==> config.mk <==
export PLATFORM = asap7
export DESIGN_NAME = demux_tdm_1x8
export DESIGN_NICKNAME = d
export VERILOG_FILES = /design/src/rtl/demux_tdm_pkg.sv /design/src/rtl/demux_slot_ctr.sv /design/src/rtl/demux_tdm_1x8.sv
export SDC_FILE = /design/constraint.sdc
export NUM_CORES = 1
export LEC_CHECK = 0
export ABC_CLOCK_PERIOD_IN_PS = 715
export BUFFER_PORTS_ARGS = -buffer_cell BUFx2_ASAP7_75t_R
export CORE_UTILIZATION = 60
export CORNER = WC
export DETAILED_ROUTE_END_ITERATION = 16
export PLACE_DENSITY = 0.84
export SLEW_MARGIN = 5
export SYNTH_ARGS = -nofsm -noshare
export SYNTH_HDL_FRONTEND = slang
export SYNTH_SLANG_ARGS = --single-unit
==> constraint.sdc <==
# times in ps, capacitances in fF
create_clock -name clk -period 715 [get_ports clk]
set_input_delay 143 -clock clk [delete_from_list [all_inputs] [get_ports clk]]
set_output_delay 143 -clock clk [all_outputs]
set_load 5 [all_outputs]
==> src/rtl/demux_tdm_pkg.sv <==
// demux_tdm_pkg: shared types and constants for the 1x8 TDM demultiplexer.
// Optional feature macro: DEMUX_TDM_PARITY_EN (adds a trailing even-parity slot).
package demux_tdm_pkg;
  typedef enum logic {HUNT = 1'b0, RUN = 1'b1} state_t;

  localparam int SLOT_W     = 4;
  localparam int DATA_SLOTS = 8;
  localparam int MISS_LIMIT = 2;
`ifdef DEMUX_TDM_PARITY_EN
  localparam int FRAME_LEN  = 9;  // 8 data slots + parity slot
`else
  localparam int FRAME_LEN  = 8;
`endif
endpackage

==> src/rtl/demux_slot_ctr.sv <==
// demux_slot_ctr: slot index counter for the TDM demultiplexer.
// Ports:
//   clk, rst   clock, async active-high reset
//   clr        synchronous clear to slot 0 (highest priority)
//   load1      synchronous load to slot 1 (sync beat consumed as slot 0)
//   adv        advance one slot, wrapping after FRAME_LEN-1
//   slot       index of the next expected slot
//   last       slot is the final slot of the frame
module demux_slot_ctr
  import demux_tdm_pkg::*;
(
  input  logic              clk,
  input  logic              rst,
  input  logic              clr,
  input  logic              load1,
  input  logic              adv,
  output logic [SLOT_W-1:0] slot,
  output logic              last
);

  assign last = (slot == SLOT_W'(FRAME_LEN - 1));

  always_ff @(posedge clk or posedge rst) begin
    if (rst)        slot <= '0;
    else if (clr)   slot <= '0;
    else if (load1) slot <= SLOT_W'(1);
    else if (adv)   slot <= last ? '0 : slot + 1'b1;
  end

endmodule

==> src/rtl/demux_tdm_1x8.sv <==
// demux_tdm_1x8: serial-to-parallel TDM demultiplexer, 8 channels per frame.
// Locks on a frame sync, steers each slot bit into a shadow register and
// publishes the whole frame on ch_out once complete.
// Optional feature macro: DEMUX_TDM_PARITY_EN -- frame gains a 9th slot with
// even parity over the data; a mismatching frame is dropped with parity_err.
// Ports:
//   clk, rst     clock, async active-high reset
//   din          serial data, sampled when en=1
//   en           slot strobe, one slot per clk with en=1
//   sync         frame marker for slot 0 (qualified by en)
//   ch_out       last complete frame, bit i = channel i
//   frame_valid  1-cycle pulse when ch_out updates
//   slot         index of the next expected slot
//   locked       high while in RUN
//   sync_err     1-cycle pulse on sync at a nonzero slot
//   parity_err   1-cycle pulse on parity mismatch (0 without parity)
module demux_tdm_1x8
  import demux_tdm_pkg::*;
(
  input  logic                  clk,
  input  logic                  rst,
  input  logic                  din,
  input  logic                  en,
  input  logic                  sync,
  output logic [DATA_SLOTS-1:0] ch_out,
  output logic                  frame_valid,
  output logic [SLOT_W-1:0]     slot,
  output logic                  locked,
  output logic                  sync_err,
  output logic                  parity_err
);

  state_t                state;
  logic [1:0]            miss;
  logic [DATA_SLOTS-1:0] shadow;
  logic [DATA_SLOTS-1:0] frame_word;
  logic                  last;
  logic                  at_zero;
  logic                  data_slot;
  logic                  miss_out;
  logic                  ctr_clr, ctr_load1, ctr_adv;

  assign at_zero   = (slot == '0);
  assign data_slot = (slot < SLOT_W'(DATA_SLOTS));
  // Second consecutive sync-less slot 0 drops the lock.
  assign miss_out  = at_zero && (miss == 2'(MISS_LIMIT - 1));

  // Shadow with the current beat merged in; on the parity slot it is just
  // the shadow, which holds all 8 data bits by then.
  always_comb begin
    frame_word = shadow;
    if (data_slot) frame_word[slot[2:0]] = din;
  end

  always_comb begin
    ctr_clr   = 1'b0;
    ctr_load1 = 1'b0;
    ctr_adv   = 1'b0;
    if (en) begin
      if (state == HUNT) ctr_load1 = sync;
      else if (sync)     ctr_load1 = 1'b1;  // any sync restarts at slot 1
      else if (miss_out) ctr_clr   = 1'b1;
      else               ctr_adv   = 1'b1;
    end
  end

  demux_slot_ctr u_slot_ctr (
    .clk   (clk),
    .rst   (rst),
    .clr   (ctr_clr),
    .load1 (ctr_load1),
    .adv   (ctr_adv),
    .slot  (slot),
    .last  (last)
  );

`ifdef DEMUX_TDM_PARITY_EN
  logic parity_err_q;
  assign parity_err = parity_err_q;
`else
  assign parity_err = 1'b0;
`endif

  always_ff @(posedge clk or posedge rst) begin
    if (rst) begin
      state        <= HUNT;
      miss         <= '0;
      shadow       <= '0;
      ch_out       <= '0;
      frame_valid  <= 1'b0;
      locked       <= 1'b0;
      sync_err     <= 1'b0;
`ifdef DEMUX_TDM_PARITY_EN
      parity_err_q <= 1'b0;
`endif
    end else begin
      frame_valid  <= 1'b0;
      sync_err     <= 1'b0;
`ifdef DEMUX_TDM_PARITY_EN
      parity_err_q <= 1'b0;
`endif
      if (en) begin
        case (state)
          HUNT: begin
            if (sync) begin
              shadow[0] <= din;
              miss      <= '0;
              state     <= RUN;
              locked    <= 1'b1;
            end
          end
          RUN: begin
            if (sync) begin
              // Sync anywhere but slot 0 discards the partial frame; the
              // beat becomes slot 0 of a fresh frame either way.
              shadow[0] <= din;
              miss      <= '0;
              if (!at_zero) sync_err <= 1'b1;
            end else if (miss_out) begin
              miss   <= '0;
              state  <= HUNT;
              locked <= 1'b0;
            end else begin
              if (at_zero)   miss <= miss + 1'b1;
              if (data_slot) shadow[slot[2:0]] <= din;
              if (last) begin
`ifdef DEMUX_TDM_PARITY_EN
                if ((^shadow) == din) begin
                  ch_out      <= frame_word;
                  frame_valid <= 1'b1;
                end else begin
                  parity_err_q <= 1'b1;
                end
`else
                ch_out      <= frame_word;
                frame_valid <= 1'b1;
`endif
              end
            end
          end
          default: begin
            state  <= HUNT;
            locked <= 1'b0;
          end
        endcase
      end
    end
  end

endmodule

== Word level (Yosys, flattened, before mapping) ==
Cells that the tools add are included.
Operators by class
  add/subtract/negate cells: 2
  order comparisons: 3
  equal/unequal tests: 7
  mux-type cells: 43
  bitwise operators: 3
  reduce and logical (&&, ||, !) cells: 9
Operators with widths (number)
  $mux 1: 28
  $mux 4: 4
  $bwmux 8: 1
  $mux 2: 4
  $mux 8: 1
  $reduce_and 4->1: 2
  $pmux 1 s2: 3
  $reduce_and 3->1: 2
  $reduce_and 5->1: 1
  $add 4x1->4 const B: 1
  $eq 4x3->1 const B: 1
  $logic_not 4->1: 1
  $lt 3x4->1 const B: 1
  $lt 4x4->1 const B: 1
  $ne 2x2->1 const B: 2
  $ne 4x2->1 const B: 1
  $pmux 2 s2: 1
  $demux 1 s3: 1
  $ge 3x1->1 const B: 1
  $ne 3x3->1 const B: 1
  $not 1->1: 3
  $reduce_bool 3->1: 1
  $add 2x1->2 const B: 1
  $eq 2x1->1 const B: 1
  2 further kinds: 3
Storage, ports and cells
  bits in registers: 26
  input bits: 5
  output and inout bits: 16
  word-level logic and storage cells: 76

== Longest topological paths before layout ==
Gate-level depths: netlist of the first run.
  word-level depth: 9
  depth in mapped cells: 7

== Hierarchy ==
Synthesis of the first run repeated with hierarchy kept, for this count alone.
Unflattened totals
  cells, all modules: 163
  area, all modules: 21.710 um^2
By module, submodules not included
  demux_tdm_1x8: instances 1, cells each 139, area each 18.560 um^2
  demux_slot_ctr: instances 1, cells each 24, area each 3.149 um^2

== Least setup slack after synthesis of the first run ==
Ideal clock, no wire load.
  path type: input to register
  from: in sync
  to: reg ch_out[2]
  setup time: 34.6 ps
  arrival time: 359.2 ps
  data required time: 680.4 ps
  slack: 321.1 ps
  stages: 7
  cell sequence: BUFx4f > INVx1 > AND3x1 > BUFx3 > NAND2x2 > INVx3 > OA21x2
Between the ends
  word-level cells in the longest chain between the ends: 2
Ends and longest elaborated chain
  from (decl): line demux_tdm_1x8.sv:24  | input logic sync,
  $not 1->1 (no source line)
  $reduce_and 5->1 (no source line)
  to (signal assigned): line demux_tdm_1x8.sv:135  | ch_out <= frame_word;
  to (decl): line demux_tdm_1x8.sv:25  | output logic [DATA_SLOTS-1:0] ch_out,
Every way passes these cells.
A chain may end at the register's enable or synchronous reset.

== Worst setup path after layout of the first run ==
  from: reg u_slot_ctr.slot[2]
  to: out slot[2]
RTL lines
  from (decl): line demux_slot_ctr.sv:17  | output logic [SLOT_W-1:0] slot,
  from (signal assigned): line demux_slot_ctr.sv:27  | else if (adv) slot <= last ? '0 : slot + 1'b1;
  to (decl): line demux_tdm_1x8.sv:27  | output logic [SLOT_W-1:0] slot,
No word-level cell between the ends.

==> summary.md, run 1 <==
The run gives 2 as the maximum clock path buffer count. The average wire length per cell after detail routing works out to 1.57 um. The number of nets with antenna violations after detailed routing came out at 0. In the final design database the tool counted 195 nets. The x dimension of the die is 7.97 um.

The cell family contributing the most delay on the critical path is flip-flops. Summed over all layers, the global routing overflow is 0. At the end of routability-driven placement, the weighted congestion stood at 0.481.

In this run the count of I/O pins placed on the die edge is 21. The initialized floorplan defines 21 standard-cell rows. The tools report the area enclosed by the die boundary as 63.5 um2. By startpoint and endpoint, the worst setup path is classified as reg2out.

The tools report the M4 wire length as 38 um. The flow ran to the end, and the final reports show no timing, DRC or antenna violations. Max-cap violations in this run came to 0. The logs give 155 for the number of instances in the synthesized netlist and 26 for the maximum number of pins on one net before global-route repair. The top fanout value on the critical path was 14; the clock insertion delay at the later pin of the skew report was 72 ps. The number of setup buffers added after CTS was 0; the number of buffer cells added on primary ports was 19.

In this run the critical register-to-register path is launched from u_slot_ctr.slot[0]. The cell type of the slowest stage on the worst timing path was DFFASRHQNx1. The area growth from synthesis to layout is 12.0%.

Together, buffers and inverters on the worst path number 2. The worst hold path belongs to the class reg2reg. The smallest clock period supported by the final layout is computed as 513 ps. In the layout the commonest cells are DFFASRHQNx1, TIEHIx1, INVx1, BUFx2.

The synthesized design contains 25 register bits. Overall power consumption after layout is estimated at 145 uW. TritonCTS built the clock tree. The total number of H-tree levels is 1, and the setup total negative slack is 0 ps. The y dimension of the die came out at 7.97 um. The post-layout worst setup margin is 202 ps, and the number of setup violations in the final report is 0.

Across the VDD grid, the largest voltage drop is 1.64 mV. In this run the tightest slew margin relative to its limit is 45.6%. On the final layout, the worst clock skew is 6.68 ps. Buffers inserted during clock tree synthesis total 3. The first global-routing pass estimated 611 um of wire.

Share of final-layout standard cells stronger than drive strength 1: 21.7%. The power per cell area works out to 6060 nW/um2. The signal on the critical path passes through INVx1 > BUFx2.

The share of the synthesized area in the top cell type came out at 44.3%. Derived from the worst setup path, the maximum achievable clock frequency is 1950 MHz. The count of inserted antenna diode cells is 0. In this run, post-CTS repair resized a total of 0 instances.

The routed layout has 1489 vias. In this run the cell area of the synthesized design comes to 21.4 um2. Slew at the pin with the worst max-slew slack: 174 ps. The CTS root buffer was BUFx2. The M2 wire length was 129 um. The run gives 56 as the violation count after the first detailed-routing iteration. For the number of design rule violations left after detail routing, the log shows 0. Of the available clock period, the critical path in the final layout requires 71.8%.

The netlist uses 30 different library cells. The clock drives 25 sinks. The endpoint class of the critical path was an output pin.

The final hold violation count is 0. After synthesis, the cell types taking the most area are DFFASRHQNx1, AOI21x1, AO21x1. The region available for standard cell placement spans 33.7 um2. Share of the yosys chip area belonging to registers: 44.3%. Of all cell types, the one taking the most synthesized area is DFFASRHQNx1.

The starting density of the core is 63.5%, and the utilization after layout is 71.1%. Clock-pin slew was measured on the worst setup and hold paths at 62 ps. STA puts the critical path data arrival time at 370 ps. Dividing the detail-routed via count by the number of cells gives 6.45. The number of pins exceeding their max-slew limit in the final report came out at 0.

The critical path launch point was u_slot_ctr.slot[2]. The logs give 7.67% for the combined global-route utilization of all metal layers and 0 for the number of buffers inserted by hold repair at cts. Post-placement worst setup slack: 235 ps.

After detailed routing, the M3 layer carries 181 um of wire. The number of global-route vias before repair was 1381; the half-perimeter wire length after detailed placement was 278 um. In this design, the stage delay of the slowest critical-path cell is 159 ps. STA classifies the critical path startpoint as a flip-flop. The tools report the leakage dissipation as 206 nW. The required time of the critical path is 572 ps, and the warning count from the yosys run is 1. A synthesized cell averages 0.138 um2. Setup repair after global routing left no endpoint under its margin. Sum of routed wire length over all layers: 363 um. Hold path startpoint: miss[1]. The first TritonRoute pass finished after 4 iterations.
[worst register-to-register path, stage delays in order (launching register included)]
cell         delay (ps)
DFFASRHQNx1         169
AND4x1              105
AND3x1              100
NOR2x2               64
AOI21x1              24
[layer usage]
layer	vias to the layer above	share of wire, %	global-route usage, %
M5	0	3.6	2.30
M4	15	10	2.19
M6	0	0	0
M1	574	-	-
M7	-	0	0
M2	797	36	18.1
M3	103	50	15.3
[power by group]
group	switching, mW	internal (mW)
combinational	0.0434	0.0301
clock	0.00916	0.00445
sequential	0.0121	0.0458
[Yosys cell counts, drive strengths merged]
cell and count:
OAI21 2, NOR2 5, OR5 4, BUF 14, NAND2 6, TIEHI 1, AND4 4, OR3 6
NAND3 1, OR4 4, TIELO 1, INV 27, AO221 1, AND5 6, AOI21 14, OA21 11
AO21 14, AO22 2, OA211 1, AOI221 1, AND3 5, DFFASRHQN 25
[through the flow]
stage / hold WS, ps / area (um2) / cells
after floorplan: 82.6 / 22.4 / 179
after global placement: 89.1 / 23.7 / 227
after detailed placement: 89.2 / 23.7 / 227
after CTS: 87.2 / 24.0 / 231
after global routing: 89.5 / 24.0 / 231
final: 85.8 / 24.0 / 231
[logic make-up (layout without fill, tap and decap cells)]
| logic type | after synthesis | after routing | synth area share, % |
|---|---|---|---|
| AO/OA/AOI/OAI | 46 | 46 | 23.1 |
| AND/OR/NAND/NOR | 41 | 41 | 19.6 |
| buffers and inverters | 41 | 51 | 12.6 |
| flip-flops | 25 | 25 | 44.3 |
| other | 2 | 26 | 0.409 |
[path summary, 6_finish.rpt]
path                                       to  slack, ps  cells after the start
setup / recovery                      slot[2]        202                      2
hold / removal                        miss[1]         86                      1
setup reg to reg                    shadow[1]        226                      4
hold reg to reg                       miss[1]         86                      1
max in group asynchronous  u_slot_ctr.slot[3]        549                      3
min in group asynchronous           ch_out[5]        124                      3
[cell type report]
class	count	area, um2
Sequential cell	25	9.48
Tap cell	42	1.22
Inverter	27	1.24
Tie cell	26	1.14
Timing Repair Buffer	20	1.46
Clock buffer	4	0.292
Multi-Input combinational cell	87	9.13
Fill cell	178	9.72
[state kept, by name (all words and copies together), names as in the netlist]
name and count:
ch_out 8, frame_valid 1, locked 1, miss 2, shadow 7, state 1, sync_err 1, u_slot_ctr.slot 4
Note: power is estimated with default switching activity, not from simulation.
==> run 2, diff against run 1 <==
ABC_CLOCK_PERIOD_IN_PS = 500   (was 715)
CORE_UTILIZATION = 57   (was 60)
PLACE_DENSITY = 0.8   (was 0.84)
clock period = 500 ps   (was 715 ps; I/O delays follow)
==> run 2 against run 1 <==
Net effect: core utilization decreased by 2.5 points; routed wire length grew 3.9%; clock skew is 1.5 ps higher; first-iteration DRC count shrank 20%; combinational power increased by 59%; sequential cell count unchanged; final cell count rose by 3.9%; critical endpoint unchanged; largest power group unchanged.
==> summary.md, run 2 (synthesized netlist as in run 1, its figures left out) <==
The flow ran to the end, and the final reports show no timing, DRC or antenna violations. The largest registers in the layout are ch_out (8), shadow (7), u_slot_ctr.slot (4). Setup repair after global routing left no endpoint under its margin. The cell sitting at the root of the clock tree is a BUFx2. The first detailed-routing pass took 3 iterations. Once detailed placement completed, the half-perimeter wirelength came to 287 um. Relative to the synthesized area, the layout overhead comes to 15.3%. TritonCTS built the clock tree.

After detailed routing, the total wire length is 377 um. The clock passes through at most 2 buffers. The maximum number of pins on one net before global-route repair is 15. Prior to clock tree synthesis, the placed netlist has a worst setup slack of 94.3 ps. Core footprint: 35.9 um2. The logs give 45 for the violation count after the first detailed-routing iteration and 0 for the number of nets with antenna violations after detailed routing. The first-pass GRT wire length was 639 um; the total global routing overflow was 0.

Post-route clock period utilization: 90.9%. The largest voltage drop on the vdd net was 3.33 mV. For this design, the sink count on the clock tree is 25. The combined area of the multi-input logic cells was 9.13 um2; the average wire length per cell after detail routing was 1.57 um. For this run, design rule violations remaining after detail routing come to 0. The worst hold path belongs to the class in2async.

In this run the count of I/O pins placed on the die edge is 21. The logs give 7.34% for the combined global-route utilization of all metal layers and 202 for the number of nets in the layout. For the area of all sequential standard cells, the log shows 9.48 um2.

The count of placed standard cells in the final layout, fillers left out was 240. The leakage dissipation was 218 nW. After layout, the worst setup slack is 45.3 ps.

At the pin with the least slew margin, the transition time is 161 ps. Count of instances resized after the clock tree is built: 0. Static timing analysis puts the maximum clock frequency at 2200 MHz. The worst-case clock skew was 8.17 ps.

For the area enclosed by the die boundary, the log shows 66.0 um2. Setup violations remaining at the end of the flow were counted as 0. The logs give 1460 for the number of global-route vias before repair and 0 for the number of buffers inserted by hold repair at cts. The register with the most flip-flops in the layout has 8 of them. Of all nets on the critical path, the largest fanout is 13. Data arrives at the worst endpoint at 355 ps.

Leaving out fill and tap cells, the most frequent cell in the layout is BUFx2. Max-cap violations in this run came to 0. The die is 8.13 um tall. In this run the horizontal extent of the chip is 8.13 um.

Clock-pin slew was measured on the worst setup and hold paths at 65 ps. Minimum clock period: 455 ps. The number of buffer cells added on primary ports came out at 19. The critical path is of the reg2out type. After detailed placement, the total cell area comes to 24.2 um2. The detailed router placed 1576 vias in this run. For the final hold violation count, the log shows 0. The tools report the startpoint type of the worst setup path as a flip-flop.

The floorplan has 22 rows. In this run, CTS created clock tree buffers numbering 3. Using the TritonRoute via totals, the vias-per-cell ratio works out to 6.57.

After clock tree synthesis, the setup repair step added 0 buffers. The run gives 49.6% as the headroom to the max-slew limit. For the number of pins exceeding their max-slew limit in the final report, the log shows 0.

The share of final-layout standard cells stronger than drive strength 1 was 24.5%; the required time of the critical path was 400 ps. In the layout the commonest cells are BUFx2, DFFASRHQNx1, TIEHIx1. The repair_antennas step left the layout with diodes totalling 0.

The congestion estimate from routability-driven global placement came to 0.494. The instance count after placement with tap cells included was 236; the total number of H-tree levels was 1. The later pin in the worst-skew pair is clocked with a latency of 74 ps. The power per cell area is 8850 nW/um2, and the post-route cell area is 24.7 um2. The number of fill cells in the layout is 193. The endpoint class of the critical path is an output pin. After routing, the total negative slack on setup checks comes to 0 ps.

The post-layout total power was 218 uW. Ranked by flip-flop count, first place goes to ch_out. For the starting density of the core, the log shows 59.5%.
-- run 2: path summary, 6_finish.rpt --
path                       slack (ps)  cells after the start               start   endpoint
hold reg to reg                    87                      1             miss[1]    miss[1]
min in group clk                   56                      2                 din  shadow[0]
hold / removal                     51                      2                 rst  ch_out[1]
setup reg to reg                   89                      4  u_slot_ctr.slot[1]  shadow[3]
setup / recovery                   45                      3  u_slot_ctr.slot[2]    slot[2]
max in group asynchronous         313                      3                 rst      state
-- run 2: cell type report --
type,instances,share of cell area [%]
Tie cell,26,4.61
Inverter,27,5.03
Sequential cell,25,38.4
Multi-Input combinational cell,87,37.0
Tap cell,44,5.20
Clock buffer,4,1.71
Timing Repair Buffer,27,7.98
-- run 2: worst max-delay path, cell delays in order, from the launching register on --
cell,delay (ps)
DFFASRHQNx1,105
BUFx2,59
INVx1,55
BUFx2,61
-- run 2: per-layer routing --
| metal | wire length [um] | vias to the layer above | global-route usage (%) |
|---|---|---|---|
| M2 | 128 | 837 | 16.0 |
| M4 | 40 | 23 | 1.94 |
| M6 | 0 | 0 | 0 |
| M7 | 0 | - | 0 |
| M1 | - | 588 | - |
| M5 | 15 | 0 | 2.82 |
| M3 | 193 | 128 | 15.1 |
-- run 2: report_power, final --
part	leakage (nW)	internal, mW	switching, mW
registers	58.7	0.0655	0.0107
logic	152	0.0463	0.0707
clock network	7.07	0.0114	0.0135
-- run 2: per-stage QoR --
| step | hold slack [ps] | util (%) |
|---|---|---|
| 3_5_place_dp | 90.2 | 67.5 |
| 5_1_grt | 52.1 | 68.6 |
| 3_3_place_gp | 89.1 | 67.5 |
| 2_1_floorplan | 82.6 | - |
| 4_1_cts | 51.9 | 68.6 |
| 6_report | 50.9 | 68.6 |
